File: config.mk
export PLATFORM = ihp-sg13g2
export DESIGN_NAME = slave_bus_demux
export DESIGN_NICKNAME = d
export VERILOG_FILES = /design/src/rtl/slave_bus_demux_pkg.sv /design/src/rtl/slave_bus_demux_decoder.sv /design/src/rtl/slave_bus_demux.sv
export SDC_FILE = /design/constraint.sdc
export NUM_CORES = 1
export LEC_CHECK = 0
export BUFFER_PORTS_ARGS = -buffer_cell sg13g2_buf_2
export CAP_MARGIN = 40
export CORE_MARGIN = 20
export CORE_UTILIZATION = 37
export CTS_BUF_LIST = sg13g2_buf_4 sg13g2_buf_8 sg13g2_buf_16
export DETAILED_ROUTE_END_ITERATION = 6
export GPL_TIMING_DRIVEN = 0
export MAX_ROUTING_LAYER = Metal4
export PLACE_DENSITY = 0.78
export SLEW_MARGIN = 10
export SYNTH_ARGS = -nofsm -noshare
export SYNTH_HDL_FRONTEND = slang
export SYNTH_SLANG_ARGS = --single-unit
File: constraint.sdc
create_clock -name clk -period 1.5 [get_ports clk]
set_clock_uncertainty 0.2 [all_clocks]
set_input_delay 0.225 -clock clk [delete_from_list [all_inputs] [get_ports clk]]
set_output_delay 0.225 -clock clk [all_outputs]
set_load 0.005 [all_outputs]
File: src/rtl/slave_bus_demux_pkg.sv
// Shared types for the slave-side bus demultiplexer.
// Command/result bundles and the demux FSM state.
package slave_bus_demux_pkg;

  typedef struct packed {
    logic        valid;
    logic        write;
    logic [31:0] addr;
    logic [31:0] wdata;
    logic [3:0]  byte_en;
  } bus_cmd_t;

  typedef struct packed {
    logic        done;
    logic        error;
    logic [31:0] rdata;
  } bus_result_t;

  localparam logic [31:0] ERR_RDATA_DEF = 32'hDEAD_BEEF;

  typedef enum logic [1:0] {
    ST_IDLE,
    ST_BUSY,
    ST_ERR
  } demux_state_t;

  function automatic int idx_width(input int n);
    return (n > 1) ? $clog2(n) : 1;
  endfunction

endpackage

File: src/rtl/slave_bus_demux_decoder.sv
// Combinational address decoder for the slave demux.
// Lowest matching slave index wins on overlapping windows.
module bus_addr_decoder
  import slave_bus_demux_pkg::*;
#(
  parameter int NUM_SLAVES = 4,
  parameter int IDX_W = idx_width(NUM_SLAVES),
  parameter logic [31:0] SLAVE_BASE [NUM_SLAVES] = '{default: 32'h0},
  parameter logic [31:0] SLAVE_MASK [NUM_SLAVES] = '{default: 32'h0}
) (
  input  logic [31:0]      addr,
  output logic             hit,
  output logic [IDX_W-1:0] index
);

  always_comb begin
    hit   = 1'b0;
    index = '0;
    for (int i = NUM_SLAVES - 1; i >= 0; i--) begin
      if ((addr & SLAVE_MASK[i]) == SLAVE_BASE[i]) begin
        hit   = 1'b1;
        index = IDX_W'(i);
      end
    end
  end

endmodule

File: src/rtl/slave_bus_demux.sv
// Fans one master command out to NUM_SLAVES slaves by address,
// tracking the single outstanding transaction and its errors.
module slave_bus_demux
  import slave_bus_demux_pkg::*;
#(
  parameter int NUM_SLAVES = 4,
  parameter logic [31:0] SLAVE_BASE [NUM_SLAVES] = '{
    32'h0000_0000, 32'h1000_0000, 32'h2000_0000, 32'h8000_0000},
  parameter logic [31:0] SLAVE_MASK [NUM_SLAVES] = '{
    32'hF000_0000, 32'hF000_0000, 32'hF000_0000, 32'hF000_0000},
  parameter int TIMEOUT_CYCLES = 255,
  parameter logic [31:0] ERR_RDATA = ERR_RDATA_DEF
) (
  input  logic        clk,
  input  logic        rst_n,
  input  bus_cmd_t    masterCmd,
  output bus_result_t masterResult,
  output bus_cmd_t    slaveCmd [NUM_SLAVES],
  input  bus_result_t slaveResult [NUM_SLAVES],
  output logic        busError,
  output logic [31:0] errorAddr
);

  localparam int IDX_W = idx_width(NUM_SLAVES);
  localparam int CW = $clog2(TIMEOUT_CYCLES + 1);
  localparam logic [CW-1:0] CNT_MAX  = CW'(TIMEOUT_CYCLES);
  localparam logic [CW-1:0] CNT_LAST = CW'(TIMEOUT_CYCLES - 1);
  localparam bus_result_t ERR_RESULT = '{
    done: 1'b1, error: 1'b1, rdata: ERR_RDATA};

  demux_state_t     state;
  logic [IDX_W-1:0] sel_idx;
  logic [CW-1:0]    count;

  logic             dec_hit;
  logic [IDX_W-1:0] dec_idx;
  logic             route_en;
  logic [IDX_W-1:0] route_idx;
  logic             timeout;

  bus_addr_decoder #(
    .NUM_SLAVES (NUM_SLAVES),
    .IDX_W      (IDX_W),
    .SLAVE_BASE (SLAVE_BASE),
    .SLAVE_MASK (SLAVE_MASK)
  ) u_dec (
    .addr  (masterCmd.addr),
    .hit   (dec_hit),
    .index (dec_idx)
  );

  always_comb begin
    route_en     = 1'b0;
    route_idx    = dec_idx;
    timeout      = 1'b0;
    masterResult = '0;
    busError     = 1'b0;
    for (int i = 0; i < NUM_SLAVES; i++)
      slaveCmd[i] = '0;

    unique case (state)
      ST_IDLE: route_en = masterCmd.valid & dec_hit;
      ST_BUSY: begin
        route_en  = 1'b1;
        route_idx = sel_idx;
        timeout   = ~slaveResult[sel_idx].done
                  & (count == CNT_LAST);
      end
      ST_ERR: begin
        masterResult = ERR_RESULT;
        busError     = 1'b1;
      end
      default: ;
    endcase

    if (route_en) begin
      slaveCmd[route_idx] = masterCmd;
      if (slaveResult[route_idx].done)
        masterResult = slaveResult[route_idx];
    end

    // Abort the stalled slave in the same cycle the error is returned
    if (timeout) begin
      slaveCmd[route_idx].valid = 1'b0;
      masterResult = ERR_RESULT;
      busError     = 1'b1;
    end

    if (!rst_n) begin
      masterResult = '0;
      busError     = 1'b0;
      for (int i = 0; i < NUM_SLAVES; i++)
        slaveCmd[i] = '0;
    end
  end

  always_ff @(posedge clk or negedge rst_n) begin
    if (!rst_n) begin
      state     <= ST_IDLE;
      sel_idx   <= '0;
      count     <= '0;
      errorAddr <= '0;
    end else begin
      unique case (state)
        ST_IDLE: begin
          if (masterCmd.valid) begin
            if (!dec_hit) begin
              errorAddr <= masterCmd.addr;
              state     <= ST_ERR;
            end else if (!slaveResult[dec_idx].done) begin
              sel_idx <= dec_idx;
              count   <= '0;
              state   <= ST_BUSY;
            end
          end
        end
        ST_BUSY: begin
          if (slaveResult[sel_idx].done) begin
            state <= ST_IDLE;
          end else if (timeout) begin
            errorAddr <= masterCmd.addr;
            state     <= ST_IDLE;
          end else if (count != CNT_MAX) begin
            count <= count + 1'b1;
          end
        end
        ST_ERR:  state <= ST_IDLE;
        default: state <= ST_IDLE;
      endcase
    end
  end

endmodule

File: ihp-sg13g2_excerpts/config.mk
# Some lines of ihp-sg13g2/config.mk
# A value set with ?= is a default, which the design's own settings replace.
export DONT_USE_CELLS += \
sg13g2_lgcp_1 \
sg13g2_sighold \
sg13g2_slgcp_1 \
sg13g2_dfrbp_2
export IO_PLACER_V ?= Metal2
export IO_PLACER_H ?= Metal3
export CORE_MARGIN ?= 17.5
export PLACE_DENSITY ?= 0.65
export MIN_ROUTING_LAYER    ?= Metal2
export MAX_ROUTING_LAYER    ?= Metal5
File: ihp-sg13g2_excerpts/tech.lef
# Some lines of ihp-sg13g2/lef/sg13g2_tech.lef
LAYER Metal1
  TYPE ROUTING ;
  DIRECTION HORIZONTAL ;
  PITCH 0.42 ;
  WIDTH 0.16 ;
END Metal1
LAYER Metal2
  TYPE ROUTING ;
  DIRECTION VERTICAL ;
  PITCH 0.48 ;
  WIDTH 0.20 ;
END Metal2
LAYER Metal3
  TYPE ROUTING ;
  DIRECTION HORIZONTAL ;
  PITCH 0.42 ;
  WIDTH 0.20 ;
END Metal3
LAYER Metal4
  TYPE ROUTING ;
  DIRECTION VERTICAL ;
  PITCH 0.48 ;
  WIDTH 0.20 ;
END Metal4
LAYER Metal5
  TYPE ROUTING ;
  DIRECTION HORIZONTAL ;
  PITCH 0.42 ;
  WIDTH 0.20 ;
END Metal5
# Some lines of ihp-sg13g2/lef/sg13g2_stdcell.lef
SITE CoreSite
  CLASS CORE ;
  SIZE 0.48 BY 3.78 ;
END CoreSite
File: ihp-sg13g2_excerpts/setRC.tcl
# Some lines of ihp-sg13g2/setRC.tcl
# Resistance in kohm and capacitance in pF, per um of wire. Final timing uses extracted values instead.
set_layer_rc -layer Metal2 -resistance 2.53519E-03 -capacitance 1.69121E-04
set_layer_rc -layer Metal3 -resistance 1.54329E-03 -capacitance 1.82832E-04
set_layer_rc -layer Metal4 -resistance 6.31424E-04 -capacitance 1.66454E-04
set_layer_rc -layer Metal5 -resistance 6.84051E-04 -capacitance 8.57431E-05
set_wire_rc -signal -resistance 2.07259E-03 -capacitance 1.73072E-04
set_wire_rc -clock -resistance 2.48603E-03 -capacitance 1.44812E-04
File: ihp-sg13g2_excerpts/cells.lib
/* An excerpt, not the whole library; the values are those that the flow read. It holds, for a
   selection of cell families, the type with the most total area after synthesis (run 1). It also
   covers part of the worst setup path after synthesis (run 1). Some of that path's arcs have their
   delay table, in full. The other tables are samples, cut to their first index points. Everything
   else is left out. */
/* ihp-sg13g2/lib/sg13g2_stdcell_typ_1p20V_25C.lib */
library (sg13g2_stdcell_typ_1p20V_25C) {
  delay_model : table_lookup;
  capacitive_load_unit (1,pf);
  leakage_power_unit : "1pW";
  time_unit : "1ns";
  voltage_unit : "1V";
  nom_temperature : 25;
  nom_voltage : 1.2;
  operating_conditions (sg13g2_stdcell_typ_1p20V_25C) {
    process : 1;
    temperature : 25;
    voltage : 1.2;
  }
  power_lut_template (POWER_7x7ds1) {
    variable_1 : input_transition_time;
    variable_2 : total_output_net_capacitance;
  }
  lu_table_template (TIMING_DELAY_7x7ds1) {
    variable_1 : input_net_transition;
    variable_2 : total_output_net_capacitance;
  }
  cell (sg13g2_and2_1) {
    area : 9.072;
    cell_leakage_power : 137.61;
    pin (X) {
      direction : "output";
      function : "(A*B)";
      internal_power () {
        related_pin : "B";
        rise_power (POWER_7x7ds1) {
          index_1 ("0.0186, 0.0966");
          index_2 ("0.001, 0.0234");
          values ( \
            "0.00794628, 0.00835555", \
            "0.00769558, 0.00806195" \
          );
        }
      }
    }
    pin (A) {
      direction : "input";
      capacitance : 0.00254256;
    }
    pin (B) {
      direction : "input";
      capacitance : 0.00253612;
    }
  }
  cell (sg13g2_buf_8) {
    area : 23.5872;
    cell_leakage_power : 692.69;
    pin (X) {
      direction : "output";
      function : "A";
    }
    pin (A) {
      direction : "input";
      capacitance : 0.00856578;
    }
  }
  cell (sg13g2_dfrbpq_1) {
    area : 48.9888;
    cell_leakage_power : 510.516;
    pin (Q) {
      direction : "output";
      function : "IQ";
    }
    pin (CLK) {
      direction : "input";
      capacitance : 0.00276968;
    }
    pin (D) {
      direction : "input";
      capacitance : 0.00141962;
    }
    pin (RESET_B) {
      direction : "input";
      capacitance : 0.00508666;
    }
    ff (IQ,IQN) {
      clear : "RESET_B'";
      clocked_on : "CLK";
      next_state : "D";
    }
  }
  cell (sg13g2_nand4_1) {
    area : 10.8864;
    pin (Y) {
      direction : "output";
      function : "!(A*B*C*D)";
      timing () {
        related_pin : "D";
        timing_sense : negative_unate;
        timing_type : combinational;
        cell_rise (TIMING_DELAY_7x7ds1) {
          index_1 ("0.0186, 0.0966, 0.174, 0.3294, 0.6408, 1.263, 2.5074");
          index_2 ("0.001, 0.0234, 0.039, 0.0648, 0.108, 0.18, 0.3");
          values ( \
            "0.0341768, 0.100116, 0.144279, 0.215922, 0.335954, 0.535494, 0.867365", \
            "0.0675785, 0.143957, 0.188561, 0.260605, 0.380482, 0.580152, 0.911983", \
            "0.0875561, 0.180406, 0.228904, 0.302921, 0.423152, 0.622513, 0.954425", \
            "0.114669, 0.238489, 0.297781, 0.382214, 0.509177, 0.710683, 1.04267", \
            "0.150398, 0.323961, 0.403129, 0.511877, 0.66282, 0.881918, 1.22168", \
            "0.191884, 0.435827, 0.548341, 0.695211, 0.89544, 1.16492, 1.54821", \
            "0.234669, 0.573732, 0.735272, 0.947858, 1.22359, 1.58963, 2.07837" \
          );
        }
      }
    }
    pin (A) {
      direction : "input";
      capacitance : 0.00287103;
    }
    pin (B) {
      direction : "input";
      capacitance : 0.00301034;
    }
    pin (C) {
      direction : "input";
      capacitance : 0.00302907;
    }
    pin (D) {
      direction : "input";
      capacitance : 0.00299934;
    }
  }
  cell (sg13g2_or2_1) {
    area : 9.072;
    pin (X) {
      direction : "output";
      function : "(A+B)";
      timing () {
        related_pin : "A";
        timing_sense : positive_unate;
        timing_type : combinational;
        cell_fall (TIMING_DELAY_7x7ds1) {
          index_1 ("0.0186, 0.0966, 0.174, 0.3294, 0.6408, 1.263, 2.5074");
          index_2 ("0.001, 0.0234, 0.039, 0.0648, 0.108, 0.18, 0.3");
          values ( \
            "0.0927283, 0.157376, 0.193404, 0.251186, 0.347438, 0.507274, 0.773598", \
            "0.122088, 0.187558, 0.223618, 0.281505, 0.377676, 0.537585, 0.803749", \
            "0.142595, 0.209748, 0.246085, 0.304107, 0.400403, 0.56034, 0.826462", \
            "0.172335, 0.242905, 0.279786, 0.338107, 0.434607, 0.594686, 0.861024", \
            "0.213307, 0.291009, 0.328787, 0.387454, 0.484162, 0.64445, 0.910705", \
            "0.26711, 0.357022, 0.396859, 0.456482, 0.553222, 0.713341, 0.979829", \
            "0.336375, 0.446058, 0.490839, 0.553883, 0.653295, 0.813734, 1.08136" \
          );
        }
      }
    }
    pin (A) {
      direction : "input";
      capacitance : 0.00246875;
    }
    pin (B) {
      direction : "input";
      capacitance : 0.00229712;
    }
  }
}
Word level (Yosys, flattened, before mapping)
Cells that the tools add are included.
{"block": "word_totals", "reg_bits": 44, "input_bits": 208, "output_inout_bits": 347}
{"block": "classes", "n_addsub": 1, "order_cmp": 4, "eq_ne": 17, "mux": 54, "bitwise_logic": 8, "reduce_logical": 8}
{"operator": "280-bit two-way mux", "count": 3}
{"operator": "34-bit two-way mux", "count": 11}
{"operator": "280-bit AND", "count": 1}
{"operator": "280-bit bitwise mux", "count": 1}
{"operator": "70-bit demux with 2-bit select", "count": 2}
{"operator": "34-bit binary-select mux with 2-bit select", "count": 3}
{"operator": "70-bit two-way mux", "count": 2}
{"operator": "32-bit two-way mux", "count": 4}
{"operator": "32-bit one-hot mux with 2 select lines", "count": 1}
{"operator": "8-bit two-way mux", "count": 6}
{"operator": "32-bit logical NOT", "count": 1}
{"operator": "2-bit two-way mux", "count": 10}
{"operator": "2-bit inequality test, second input constant", "count": 8}
{"operator": "8-bit one-hot mux with 2 select lines", "count": 1}
{"operator": "3-bit >= comparator, second input constant", "count": 3}
{"operator": "2-bit inverter with 3-bit output", "count": 3}
{"operator": "8-bit by 1-bit adder with 8-bit output, second input constant", "count": 1}
{"operator": "8-bit equality test, second input constant", "count": 1}
{"operator": "1-bit two-way mux", "count": 8}
{"operator": "8-bit inequality test, second input constant", "count": 1}
{"operator": "7-bit AND reduction", "count": 1}
{"operator": "3-bit inequality test, second input constant", "count": 2}
{"operator": "5-bit AND reduction", "count": 1}
{"operator": "4-bit by 1-bit equality test with 1-bit output, second input constant", "count": 1}
{"operator": "14 further kinds", "count": 16}

Depth between registers and ports, before layout
Gate-level depths: netlist (run 1).
{"block": "logic_depth", "word_depth": 16, "ltp_mapped": 11}

Modules after synthesis
Synthesis (run 1) repeated with hierarchy kept, for this count alone.
{"block": "hier_totals", "hier_cells": 682, "hier_area_um2": 9111.8}
{"mod": "slave_bus_demux", "instances": 1, "cells_each": 675, "area_per_inst_um2": 9026.5, "seq_area_each_um2": 2155.5}
{"mod": "bus_addr_decoder", "instances": 1, "cells_each": 7, "area_per_inst_um2": 85.3, "seq_area_each_um2": 0.0}

Worst setup path before layout (run 1)
No wires, ideal clock.
{"block": "synth_timing", "path_kind": "in2out", "start": "input masterCmd[66] in the netlist's numbering", "end": "output masterResult[10] in the netlist's numbering", "arrival_ns": 1.183, "slack_ns": -0.108, "path_stages": 10, "n_path_buf": 4, "cell_sequence": "buf_4 > or2_1 > buf_2 > nor3_1 > or2_1 > buf_4 > buf_4 > a22oi_1 > nand4_1 > nor2b_1"}
{"item": "start: declaration", "line": "slave_bus_demux.sv:16", "source": "input bus_cmd_t masterCmd,"}
{"item": "end: declaration", "line": "slave_bus_demux.sv:17", "source": "output bus_result_t masterResult,"}

Use of the excerpt's cells after synthesis (run 1)
{"lib_cell": "and2_1", "count": 274, "total_area_um2": 2485.7}
{"lib_cell": "dfrbpq_1", "count": 44, "total_area_um2": 2155.5}
{"lib_cell": "buf_8", "count": 27, "total_area_um2": 636.9}
{"lib_cell": "nand4_1", "count": 28, "total_area_um2": 304.8}
{"lib_cell": "or2_1", "count": 6, "total_area_um2": 54.4}
{"lib_cell": "other types (31)", "count": 335, "total_area_um2": 3698.4}
{"lib_cell": "all cells", "count": 714, "total_area_um2": 9335.8}

Cell delays on the worst setup path before layout (run 1)
No wires, ideal clock.
{"block": "synth_launch", "path_kind": "in2out", "port_arrival_ns": 0.2250}
{"lib_cell": "buf_4", "pins": "A->X", "edges": "fall->fall", "in_slew_ns": 0.0000, "fanout": 8, "output_load_pF": 0.0279, "arc_delay_ns": 0.0721, "out_arrival_ns": 0.2971}
{"lib_cell": "or2_1", "pins": "A->X", "edges": "fall->fall", "in_slew_ns": 0.0354, "fanout": 1, "output_load_pF": 0.0026, "arc_delay_ns": 0.1036, "out_arrival_ns": 0.4008}
{"lib_cell": "buf_2", "pins": "A->X", "edges": "fall->fall", "in_slew_ns": 0.0270, "fanout": 4, "output_load_pF": 0.0119, "arc_delay_ns": 0.0797, "out_arrival_ns": 0.4804}
{"lib_cell": "nor3_1", "pins": "B->Y", "edges": "fall->rise", "in_slew_ns": 0.0318, "fanout": 3, "output_load_pF": 0.0116, "arc_delay_ns": 0.1702, "out_arrival_ns": 0.6507}
{"lib_cell": "or2_1", "pins": "B->X", "edges": "rise->rise", "in_slew_ns": 0.1842, "fanout": 1, "output_load_pF": 0.0039, "arc_delay_ns": 0.1184, "out_arrival_ns": 0.7690}
{"lib_cell": "buf_4", "pins": "A->X", "edges": "rise->rise", "in_slew_ns": 0.0326, "fanout": 6, "output_load_pF": 0.0211, "arc_delay_ns": 0.0948, "out_arrival_ns": 0.8638}
{"lib_cell": "buf_4", "pins": "A->X", "edges": "rise->rise", "in_slew_ns": 0.0387, "fanout": 10, "output_load_pF": 0.0318, "arc_delay_ns": 0.1068, "out_arrival_ns": 0.9707}
{"lib_cell": "a22oi_1", "pins": "B1->Y", "edges": "rise->fall", "in_slew_ns": 0.0490, "fanout": 1, "output_load_pF": 0.0029, "arc_delay_ns": 0.0575, "out_arrival_ns": 1.0282}
{"lib_cell": "nand4_1", "pins": "D->Y", "edges": "fall->rise", "in_slew_ns": 0.0465, "fanout": 1, "output_load_pF": 0.0023, "arc_delay_ns": 0.0502, "out_arrival_ns": 1.0783}
{"lib_cell": "nor2b_1", "pins": "B_N->Y", "edges": "rise->rise", "in_slew_ns": 0.0413, "fanout": 1, "output_load_pF": 0.0050, "arc_delay_ns": 0.1051, "out_arrival_ns": 1.1834}
{"block": "synth_path_end", "arrival_ns": 1.1834, "t_required_ns": 1.0750, "slack_ns": -0.1084}

==> reports/results.md, run 1 <==
| Metric | Value |
|---|---|
| Outcome | finished with violations |
| Failing checks | setup timing |
| Congestion Overflow GR | 0 |
| Minimum setup slack in the final design | -497 ps |
| CTS Root Buffer Type | sg13g2_buf_8 |
| Peak fanout along the critical path | 8 |
| Hold-fix buffers, CTS | 0 |
| Starting utilization of the core area | 38.0% |
| Most common cell after layout, fill and taps aside | sg13g2_buf_2 |
| Routed wire per std cell | 35.7 µm |
| Maximum clock path buffer count | 2 |
| X dimension of the die | 199 µm |
| Clock network fraction of total power | 17.1% |
| Type of the setup path with the least slack | in -> out |
| Number of nets still failing antenna checks after routing | 0 |
| Number of max-fanout violations in the final report | 0 |
| Data arrival time of the critical path | 1570 ps |
| Placement Setup Slack | -1270 ps |
| Leakage | 618 nW |
| Area of the multi-input gates | 0.00607 mm² |
| Clock input transition at the sequential cells of the worst setup and hold paths | 30 ps |
| Post-route cell area | 0.0189 mm² |
| Final antenna diode count | 0 |
| Sequential cell area fraction in the yosys report | 23.1% |
| Synth Warn # | 1 |
| TritonCTS clock tree | done |
| Unrepaired setup endpoints after global routing | yes |
| Detailed placement HPWL | 41000 µm |
| Post-Place Cell Area | 0.0153 mm² |
| CP dominant cell by count | sg13g2_buf_16 |
| Net count of the mapped netlist | 922 |
| Power share of the sequential group | 44.6% |
| Number of rows in the core area | 41 |
| Comb power frac | 38.2% |
| Placed instance count | 1328 |
| Number of global-route vias before repair | 7695 |
| Count of nets after finishing | 1629 |
| Synth Register Bits | 44 |
| 1st-iter DRT viols | 445 |
| Layout-stage area growth over the synthesis result | 103% |
| Number of instances in the synthesized netlist | 714 |
| Cell Pwr Density | 243 mW/mm² |
| Number of levels in the clock H-tree | 3 |
| Core footprint | 0.0245 mm² |
| Final hold vios | 0 |
| Count of cell types in the netlist | 36 |
| Via-per-instance ratio | 5.78 |
| Final instance count without filler cells | 1426 |
| Net Sw Frac | 25.5% |
| Insertion delay to the later sink of the worst-skew pair | 180 ps |
| Post-synth top flop | sg13g2_dfrbpq_1 |
| Biggest cell delay along the critical path | 250 ps |
| Final worst-path cycle share | 133% |
| Internal portion of total power | 3.42 mW |
| Wire length reported by the detailed router | 50900 µm |
| Switch Pwr | 1.17 mW |
| Num Clock Sinks | 44 |
| Number of placed I/O pins | 555 |
| Clock period minus worst slack | 2000 ps |
| Number of violations of the max-capacitance limit | 0 |
| First-pass GRT wire length | 66900 µm |
| Routability Congestion | 0.912 |
| Overall via count from detail_route | 8239 |
| Count of buffers inserted at the top-level ports | 552 |
| Number of endpoints failing setup at the final stage | 358 |
| CP max-delay cell | sg13g2_nor4_2 |
| Kind of end point of the critical path | primary output |
| Fmax | 501 MHz |
| Required time reported for the critical path endpoint | 1070 ps |
| Cell Area, Synth | 0.00934 mm² |
| Setup TNS | -130740 ps |
| DR pass1 iterations | 4 |
| Worst reg-to-reg setup slack | -370 ps |
| Number of antenna violations at the first check in global routing | 0 |
| Pin count of the biggest net entering global routing | 9 |
| Number of buffers created by CTS | 9 |
| Worst IR Drop VDD | 3.96 mV |
| Leading cell types in the layout, fill and taps excluded | sg13g2_buf_2 (569), sg13g2_and2_1 (272), sg13g2_buf_16 (74) |
| Die footprint | 0.0395 mm² |
| Remaining max-slew budget at the tightest pin | 90.1% |
| Filler cell count | 1029 |
| Path category of the worst min-delay check | in -> reg |
| Register Area | 0.00217 mm² |
| Final count of pins violating max slew | 0 |
| CP cell instances | buf_16, buf_16, buf_16, nand2b_2, nor4_2, nor2_2, nor3_2, buf_8, buf_16, buf_16, buf_16, and2_1, buf_2 |
| Remaining DRCs | 0 |
| Overall track demand over capacity in global routing | 21.6% |
| Synthesized area divided by synthesized cell count | 13.1 µm² |
| Inserted tap cell count | 0 |
| Transition time of the tightest slew-check pin | 249 ps |
| Vertical extent of the die | 199 µm |
| Final hold slack | 55.7 ps |
| Worst setup SP type | input port |
| Share of post-route cells with drive strength above 1 | 56.4% |
-- stage by stage --
stage          utilization, %  power (mW)
2_1_floorplan               -        2.71
3_3_place_gp             60.5        3.37
3_5_place_dp             62.3        3.43
4_1_cts                  73.2        4.40
5_1_grt                  77.1        4.75
6_report                 77.1        4.59
-- power by group through the flow --
| stage | Clock (mW) | Combinational, mW | Sequential, mW |
|---|---|---|---|
| detailed placement | 0 | 1.40 | 2.03 |
| finish | 0.788 | 1.76 | 2.05 |
| CTS | 0.785 | 1.59 | 2.02 |
| global placement | 0 | 1.35 | 2.02 |
| floorplan | 0 | 0.699 | 2.01 |
| global route | 0.832 | 1.85 | 2.06 |
-- kinds of logic (layout without fill, tap and decap cells) --
| kind of cell | after synthesis | after routing | synth area share [%] |
|---|---|---|---|
| simple gates | 478 | 478 | 46.7 |
| buf+inv | 81 | 793 | 14.1 |
| compound gates | 75 | 75 | 8.58 |
| flops | 44 | 44 | 23.1 |
| mux | 35 | 35 | 7.40 |
| xor+xnor | 1 | 1 | 0.155 |
-- repair_timing --
item | in CTS | in global routing
resized for setup | 228 | 85
setup buffers | 46 | 62
pin swaps | 37 | 64
setup endpoints to repair | 357 | 357
-- sequential cells by signal, indices dropped and copies added, names as in the netlist --
register and cells:
count 8, errorAddr 32, sel_idx 2, state 2
-- path summary, 6_finish.rpt --
check / cells past startpoint / start / end
min reg2reg: 2 / count[4] / count[4]
max reg2reg: 12 / count[7] / errorAddr[9]
max in group asynchronous: 3 / rst_n / errorAddr[30]
min in group asynchronous: 1 / rst_n / errorAddr[2]
min: 2 / masterCmd[64] / errorAddr[28]
max: 13 / masterCmd[67] / slaveCmd[197]
-- cell usage after synthesis (6+ instances only) --
| cell | count | area, µm² |
|---|---|---|
| sg13g2_nor3_1 | 11 | 99.8 |
| sg13g2_a221oi_1 | 9 | 131 |
| sg13g2_buf_1 | 8 | 58.1 |
| sg13g2_buf_8 | 27 | 637 |
| sg13g2_buf_2 | 13 | 118 |
| sg13g2_inv_1 | 11 | 59.9 |
| sg13g2_nor2_1 | 16 | 116 |
| sg13g2_mux2_1 | 14 | 254 |
| sg13g2_dfrbpq_1 | 44 | 2160 |
| sg13g2_nand2_1 | 67 | 486 |
| sg13g2_nor2b_1 | 34 | 308 |
| sg13g2_buf_4 | 18 | 261 |
| sg13g2_a22oi_1 | 30 | 325 |
| sg13g2_o21ai_1 | 10 | 90.7 |
| sg13g2_nand2b_1 | 12 | 109 |
| sg13g2_or2_1 | 6 | 54.4 |
| sg13g2_and2_1 | 274 | 2490 |
| sg13g2_nand4_1 | 28 | 305 |
| sg13g2_mux2_2 | 20 | 399 |
| sg13g2_a21oi_1 | 22 | 200 |
-- routing by layer --
| metal | global-route usage (%) | wire length, µm | vias up |
|---|---|---|---|
| Metal5 | - | 0 | - |
| Metal4 | 0.984 | 3160 | 0 |
| Metal3 | 24.5 | 22000 | 442 |
| Metal2 | 38.5 | 25700 | 3990 |
| Metal1 | - | - | 3807 |
-- layout make-up --
| type | count | area share (%) |
|---|---|---|
| Timing Repair Buffer | 707 | 45.0 |
| Multi-Input combinational cell | 589 | 32.0 |
| Sequential cell | 44 | 11.4 |
| Buffer | 59 | 9.82 |
| Clock buffer | 9 | 1.12 |
| Inverter | 11 | 0.383 |
| Clock inverter | 7 | 0.201 |
-- critical path, delay by kind of cell --
family                 cells  cell delay (ps)
buffers and inverters      8              630
AND/OR/NAND/NOR            5              730
Power figures use the tool's default switching activity.
==> run 2, diff against run 1 <==
- CORE_UTILIZATION: 37 -> 36
- PLACE_DENSITY: 0.78 -> 0.77
- SKIP_CTS_REPAIR_TIMING: default -> 1
- SYNTH_HIERARCHICAL: default -> 1
==> run 2 against run 1 <==
  * Utilization is 4.5 points higher
  * Maximum frequency hardly changed
  * Clock power is 2% lower
  * Routed wire length is 7.4% higher
  * Synthesized cell count is 4.5% lower
  * Register-to-register slack better by 220 ps
  * The flow still finishes with violations (setup timing)
  * Sequential power is 2% lower
  * Critical path depth stayed put
  * Sequential cell count stayed put
  * First-iteration DRC count is 84% higher
==> reports/results.md, run 2 <==
| Metric | Value | vs previous |
|---|---|---|
| Outcome | finished with violations |  |
| Failing checks | setup timing |  |
| Placement Setup Slack | -853 ps | +413 ps |
| Final instance count without filler cells | 1404 | -1.5% |
| Synth Warn # | 4 | +3 |
| Power share of the sequential group | 40.1% | -4.5 points |
| Number of rows in the core area | 41 | unchanged |
| Dominant combinational cell family by area after synthesis | simple AND/OR/NAND/NOR gates |  |
| Most common cell after layout, fill and taps aside | sg13g2_buf_2 |  |
| DR pass1 iterations | 5 | +1 |
| Number of flip-flops under the largest register name | 32 | unchanged |
| Global-route Metal3 utilization | 22.0% | -2.5 points |
| Share of the synthesized area in the top cell type | 23.7% | -3.0 points |
| Minimum setup slack in the final design | -499 ps | -1.69 ps |
| Synthesized-area fraction occupied by and/or/nand/nor cells | 37.8% | -8.9 points |
| Overall via count from detail_route | 8502 | +3.2% |
| 1st-iter DRT viols | 821 | +84% |
| End of the critical path | masterResult[16] |  |
| Required time reported for the critical path endpoint | 1070 ps | about the same |
| Routed wire per std cell | 38.9 µm | +9.1% |
| Top reg by flops | errorAddr |  |
| TritonCTS clock tree | done |  |
| Number of global-route vias before repair | 7124 | -7.4% |
| Cell Area, Synth | 0.00911 mm² | -2.4% |
| Number of violations of the max-capacitance limit | 0 | unchanged |
| Number of max-fanout violations in the final report | 0 | unchanged |
| Metal4 layer usage reported by global route | 0.158% | -0.83 points |
| Filler cell count | 797 | -23% |
| Worst setup SP type | input port |  |
| Fraction of synthesized cell area in xor and xnor cells | 0.319% | +0.16 points |
| RR Startpoint | count[0] |  |
| Internal portion of total power | 3.62 mW | +5.9% |
| Sequential cell area fraction in the yosys report | 23.7% | +0.57 points |
| Commonest cells post-synth | sg13g2_nor2_1 (218), sg13g2_and2_1 (80), sg13g2_nand2_1 (78) |  |
| Worst reg-to-reg setup slack | -150 ps | +220 ps |
| Library cell occupying the most area in the post-synthesis netlist | sg13g2_dfrbpq_1 |  |
| Comb power frac | 44.4% | +6.2 points |
| Number of antenna violations at the first check in global routing | 0 | unchanged |
| Clock period minus worst slack | 2000 ps | +1.69 ps |
| Remaining max-slew budget at the tightest pin | 86.8% | -3.3 points |
| Pin count of the biggest net entering global routing | 9 | unchanged |
| Final antenna diode count | 0 | unchanged |
| X dimension of the die | 199 µm | +0.12% |
| Core footprint | 0.0246 mm² | +0.30% |
| Path category of the worst min-delay check | in -> async |  |
| Length in cells of the worst reg-to-reg path | 10 | -2 |
| Peak fanout along the critical path | 8 | unchanged |
| Clock input transition at the sequential cells of the worst setup and hold paths | 30 ps | about the same |
| Number of buffers created by CTS | 9 | unchanged |
| Top cells by area in the synthesized netlist | sg13g2_dfrbpq_1 (24%), sg13g2_nor2_1 (17%), sg13g2_mux4_1 (15%), sg13g2_and2_1 (8.0%), sg13g2_mux2_1 (8.0%) |  |
| Inserted tap cell count | 0 | unchanged |
| Unrepaired setup endpoints after global routing | yes |  |
| Routability Congestion | 0.842 | -7.7% |
| Number of nets still failing antenna checks after routing | 0 | unchanged |
| Fmax | 500 MHz | about the same |
| Vertical extent of the die | 199 µm | +0.12% |
| Clock network fraction of total power | 15.5% | -1.6 points |
| Count of buffers inserted at the top-level ports | 554 | +0.36% |
| Starting utilization of the core area | 37.0% | -1.0 points |
| Post-layout utilization of the core | 81.6% | +4.5 points |
| Start point of the critical path | masterCmd[65] |  |
| Most utilized layer in the global route result | Metal2 |  |
| Post-synthesis mux area share | 22.6% | +15 points |
| Data arrival time of the critical path | 1570 ps | about the same |
| Post-layout total power | 4.98 mW | +8.3% |
| Most used standard cell by instance count after synthesis | sg13g2_nor2_1 |  |
| Final hold vios | 0 | unchanged |
| Number of placed I/O pins | 555 | unchanged |
| Crit path buffers/inverters | 6 | -2 |
| Synthesized-area fraction occupied by ao, oa, aoi and oai cells | 7.01% | -1.6 points |
| Synthesized area divided by synthesized cell count | 13.4 µm² | +2.2% |
| Setup TNS | -120700 ps | +10040 ps |
| Type of the setup path with the least slack | in -> out |  |
| Kind of end point of the critical path | primary output |  |
| Number of endpoints failing setup at the final stage | 343 | -4.2% |
| Transition time of the tightest slew-check pin | 331 ps | +82.1 ps |
| Biggest cell delay along the critical path | 160 ps | -90 ps |
| CP dominant cell by count | sg13g2_buf_16 |  |
| Largest regs | errorAddr (32), count (8) |  |
| Count of cell types in the netlist | 31 | -14% |
| Critical path's top delay family | buffers and inverters |  |
| Num Clock Sinks | 44 | unchanged |
| Leakage | 584 nW | -5.5% |
| Count of nets after finishing | 1610 | -1.2% |
| Remaining DRCs | 0 | unchanged |
| Net count of the mapped netlist | 890 | -3.5% |
| Wire length reported by the detailed router | 54600 µm | +7.4% |
| Maximum clock path buffer count | 2 | unchanged |
| Post-route cell area | 0.0201 mm² | +6.1% |
| Final hold slack | 43.4 ps | -12.3 ps |
| Overall track demand over capacity in global routing | 19.8% | -1.8 points |
| Switch Pwr | 1.35 mW | +15% |
| Layout-stage area growth over the synthesis result | 121% |  |
| Insertion delay to the later sink of the worst-skew pair | 170 ps | about the same |
| Share of post-route cells with drive strength above 1 | 73.4% | +17 points |
| Number of levels in the clock H-tree | 3 | unchanged |
| Leading cell types in the layout, fill and taps excluded | sg13g2_buf_2 (567), sg13g2_nor2_2 (185), sg13g2_and2_1 (79) |  |
| CP cell instances | buf_16, xnor2_1, nor3_2, buf_2, nor2b_2, mux2_1, a22oi_1, a21o_1, buf_8, buf_16, buf_16, a21oi_2, buf_2 |  |
| Final count of pins violating max slew | 0 | unchanged |
| Synth Register Bits | 44 | unchanged |
| Detailed placement HPWL | 40400 µm | -1.3% |
| Metal2 GRT Util | 36.7% | -1.8 points |
| Post-Place Cell Area | 0.0148 mm² | -3.5% |
| Die footprint | 0.0396 mm² | +0.24% |
| Congestion Overflow GR | 0 | unchanged |
| Cell Pwr Density | 248 mW/mm² | +2.1% |
| Post-synth top flop | sg13g2_dfrbpq_1 |  |
| Number of gates on the worst path with buffers counted | 13 | unchanged |
| First-pass GRT wire length | 61600 µm | -7.9% |
| Crit Reg-Reg Endpoint | errorAddr[0] |  |
| CP max-delay cell | sg13g2_a21o_1 |  |
| Via-per-instance ratio | 6.06 | +4.8% |
| Number of instances in the synthesized netlist | 682 | -4.5% |
| Final worst-path cycle share | 133% | about the same |
| Net Sw Frac | 27.2% | +1.7 points |
| Worst IR Drop VDD | 8.19 mV | +110% |
| Placed instance count | 1298 | -2.3% |
| CTS Root Buffer Type | sg13g2_buf_8 |  |
-- run 2: cell types whose count changed after synthesis, sizes merged, moves of 11 or more --
cell	change
a21oi	+13
nor3	-12
mux4	+34
a22oi	-27
nand2b	-11
and2	-194
nand4	-25
nor2	+199
-- run 2: cells by family after synthesis --
group                     after synthesis
xor gates and xnor gates                2
DFF                                    44
buffers and inverters                  72
and+or+nand+nor                       433
AOI/OAI and AO/OA                      56
muxes                                  75
-- run 2: cell type report --
class	instances	area, µm²	area share, %
multi-input combinational	566	7190	35.8
inverter	4	36.3	0.181
buffer	63	1870	9.30
sequential	44	2170	10.8
timing repair buffer	714	8590	42.8
clock inverter	4	21.8	0.108
clock buffer	9	212	1.06
-- run 2: worst min-delay path by stage --
stage | from | end | slack (ps)
3_3_place_gp | count[7] | count[7] | 90
2_1_floorplan | count[7] | count[7] | 70
4_1_cts | rst_n | state[0] | 30
3_5_place_dp | count[7] | count[7] | 90
6_report | rst_n | state[0] | 40
5_1_grt | rst_n | state[0] | 20
-- run 2: layer usage --
layer   up-vias  share of wire, %  routed length, µm
Metal5        -                 0                  0
Metal4        0               7.7               4180
Metal3      549                40              22000
Metal2     4194                52              28500
Metal1     3759                 -                  -
-- run 2: power by group through the flow --
stage	Sequential, mW	Clock, mW	Combinational (mW)
final	2.00	0.770	2.21
after CTS	1.97	0.764	1.48
after detailed placement	1.98	0	1.48
after global routing	2.01	0.820	2.30
after global placement	1.97	0	1.40
after floorplan	1.97	0	0.727
==> run 3, diff against run 2 <==
- CORE_ASPECT_RATIO: default -> 1.2
- GPL_ROUTABILITY_DRIVEN: default -> 0
- REMOVE_ABC_BUFFERS: default -> 1
==> run 3 against run 2 <==
  * The run still ends with setup timing unresolved
  * Cell area decreased by 5.9%
  * Via count decreased by 5.1%
  * Die area increased by 0.13%
  * First-iteration DRC count decreased by 6.5%
  * Non-clock buffer count decreased by 33
  * Critical path depth decreased by 3
  * Worst hold slack improved by 5.9 ps
  * Global-route usage decreased by 0.32 points
  * Setup slack got worse by 9.4 ps
  * Sequential power about the same
  * Largest power group is now sequential cells
  * Routed wire length decreased by 4.9%
==> reports/results.md, run 3 (same netlist as run 2, synthesis figures left out) <==
| Metric | Value | vs previous |
|---|---|---|
| Minimum setup slack in the final design | -509 ps | -9.41 ps |
| Worst IR Drop VDD | 13.4 mV | +64% |
| Post-layout total power | 4.67 mW | -6.1% |
| Outcome | finished with violations |  |
| Net Sw Frac | 26.6% | -0.57 points |
| Wire length reported by the detailed router | 51900 µm | -4.9% |
| Leakage | 634 nW | +8.6% |
| Placement Setup Slack | -1350 ps | -501 ps |
| Final hold vios | 0 | unchanged |
| Final count of pins violating max slew | 0 | unchanged |
| Layout-stage area growth over the synthesis result | 108% |  |
| First-pass GRT wire length | 59700 µm | -3.0% |
| Kind of end point of the critical path | primary output |  |
| Switch Pwr | 1.24 mW | -8.1% |
| Remaining max-slew budget at the tightest pin | 88.6% | +1.8 points |
| Top reg by flops | errorAddr |  |
| X dimension of the die | 185 µm | -7.0% |
| Leading cell types in the layout, fill and taps excluded | sg13g2_buf_2 (561), sg13g2_nor2_2 (150), sg13g2_and2_1 (79) |  |
| Metal3 wire length | 25300 µm | +15% |
| Unrepaired setup endpoints after global routing | yes |  |
| Core footprint | 0.0247 mm² | +0.14% |
| Number of antenna violations at the first check in global routing | 0 | unchanged |
| Number of flip-flops under the largest register name | 32 | unchanged |
| Starting utilization of the core area | 37.0% | -0.052 points |
| Number of placed I/O pins | 555 | unchanged |
| Type of the setup path with the least slack | reg -> out |  |
| Comb power frac | 40.8% | -3.6 points |
| Count of nets after finishing | 1577 | -2.0% |
| Detailed placement HPWL | 39200 µm | -3.1% |
| Required time reported for the critical path endpoint | 1070 ps | about the same |
| Internal portion of total power | 3.43 mW | -5.4% |
| Num Clock Sinks | 44 | unchanged |
| TritonCTS clock tree | done |  |
| Maximum clock path buffer count | 2 | unchanged |
| Wire length on Metal4 | 3300 µm | -21% |
| Congestion Overflow GR | 0 | unchanged |
| Vertical extent of the die | 214 µm | +7.6% |
| Number of violations of the max-capacitance limit | 0 | unchanged |
| Number of max-fanout violations in the final report | 0 | unchanged |
| Number of endpoints failing setup at the final stage | 356 | +3.8% |
| Clock input transition at the sequential cells of the worst setup and hold paths | 30 ps | about the same |
| Die footprint | 0.0397 mm² | +0.13% |
| Number of global-route vias before repair | 6943 | -2.5% |
| Number of rows in the core area | 45 | +9.8% |
| Overall track demand over capacity in global routing | 19.5% | -0.32 points |
| Number of buffers created by CTS | 9 | unchanged |
| Power share of the sequential group | 43.1% | +3.0 points |
| Overall via count from detail_route | 8069 | -5.1% |
| Fmax | 498 MHz | -0.47% |
| Transition time of the tightest slew-check pin | 285 ps | -45.7 ps |
| Insertion delay to the later sink of the worst-skew pair | 180 ps | about the same |
| Via-per-instance ratio | 5.89 | -2.8% |
| CTS Root Buffer Type | sg13g2_buf_8 |  |
| Cell Pwr Density | 247 mW/mm² | -0.21% |
| Worst setup SP type | flop |  |
| Clock network fraction of total power | 16.1% | +0.6 points |
| Wire length on Metal2 | 23300 µm | -18% |
| Data arrival time of the critical path | 1580 ps | about the same |
| Routed wire per std cell | 37.9 µm | -2.6% |
| Remaining DRCs | 0 | unchanged |
| Path category of the worst min-delay check | in -> reg |  |
| Clock period minus worst slack | 2010 ps | +9.41 ps |
| Filler cell count | 849 | +6.5% |
| Peak fanout along the critical path | 8 | unchanged |
| Final worst-path cycle share | 134% | +0.63 points |
| Pin count of the biggest net entering global routing | 9 | unchanged |
| Share of post-route cells with drive strength above 1 | 69.8% | -3.6 points |
| Inserted tap cell count | 0 | unchanged |
| Number of levels in the clock H-tree | 3 | unchanged |
| Largest regs | errorAddr (32), count (8) |  |
| Count of buffers inserted at the top-level ports | 554 | unchanged |
| Failing checks | setup timing |  |
| 1st-iter DRT viols | 768 | -6.5% |
| Number of nets still failing antenna checks after routing | 0 | unchanged |
| Final antenna diode count | 0 | unchanged |
| DR pass1 iterations | 5 | unchanged |
| Most common cell after layout, fill and taps aside | sg13g2_buf_2 |  |
==> run 3: cell types whose count changed in the layout (fill, tap and decap cells not counted), moves of 12 or more <==
cell	delta
sg13g2_buf_8	-15
sg13g2_nor2_2	-35
sg13g2_nand2_2	-12
sg13g2_nand2_1	+12
sg13g2_nor2_1	+35
sg13g2_buf_16	-15
==> run 3: critical path, stage by stage (launching register included) <==
cell,delay [ps]
sg13g2_dfrbpq_2,180
sg13g2_nand2b_2,160
sg13g2_buf_8,110
sg13g2_nor4_2,150
sg13g2_a22oi_1,90
sg13g2_buf_2,100
sg13g2_buf_8,80
sg13g2_nand2b_2,180
sg13g2_buf_8,140
sg13g2_a21oi_2,100
sg13g2_buf_2,100
==> run 3: power by group through the flow <==
stage | clock (mW) | sequential [mW] | combinational, mW
after floorplan | 0 | 2.00 | 0.623
after global placement | 0 | 2.01 | 1.30
after detailed placement | 0 | 2.01 | 1.34
after CTS | 0.759 | 2.00 | 1.34
after global routing | 0.811 | 2.03 | 2.00
final | 0.753 | 2.01 | 1.91
==> run 3: per-stage QoR <==
step / area, µm² / utilization, % / std cells / setup TNS [ps] / hold slack [ps]
2_1_floorplan: 8350 / - / 614 / -413400 / 72.1
3_3_place_gp: 13400 / 54.2 / 1168 / -928580 / 94.6
3_5_place_dp: 14100 / 57.3 / 1272 / -322770 / 97.4
4_1_cts: 14400 / 58.3 / 1285 / -336470 / 33.7
5_1_grt: 18900 / 76.7 / 1371 / -145750 / 33.9
6_report: 18900 / 76.7 / 1371 / -120280 / 49.3
==> run 3: path summary, 6_finish.rpt <==
path / from / to / slack (ps) / depth (start not counted)
worst min register to register: count[7] / count[7] / 100 / 1
worst max register to register: state[1] / errorAddr[22] / -330 / 9
worst max-delay path: state[1] / masterResult[10] / -510 / 10
worst min-delay path: masterCmd[65] / errorAddr[29] / 50 / 2
max in group asynchronous: rst_n / errorAddr[9] / 400 / 4
min in group asynchronous: rst_n / sel_idx[1] / 160 / 2
==> run 3: layout make-up <==
cell class / count / area (µm²) / area share [%]
inverters: 4 / 21.8 / 0.115
repair buffers: 744 / 9440 / 49.9
flip-flops and latches: 44 / 2170 / 11.5
clock inverters: 4 / 21.8 / 0.115
multi-input cells: 566 / 7040 / 37.3
clock buffers: 9 / 212 / 1.12
==> run 3: metal layers <==
| layer | part of all wire [%] | GRT usage, % |
|---|---|---|
| Metal5 | 0 | - |
| Metal4 | 6.4 | 0.353 |
| Metal3 | 49 | 24.9 |
| Metal2 | 45 | 31.8 |
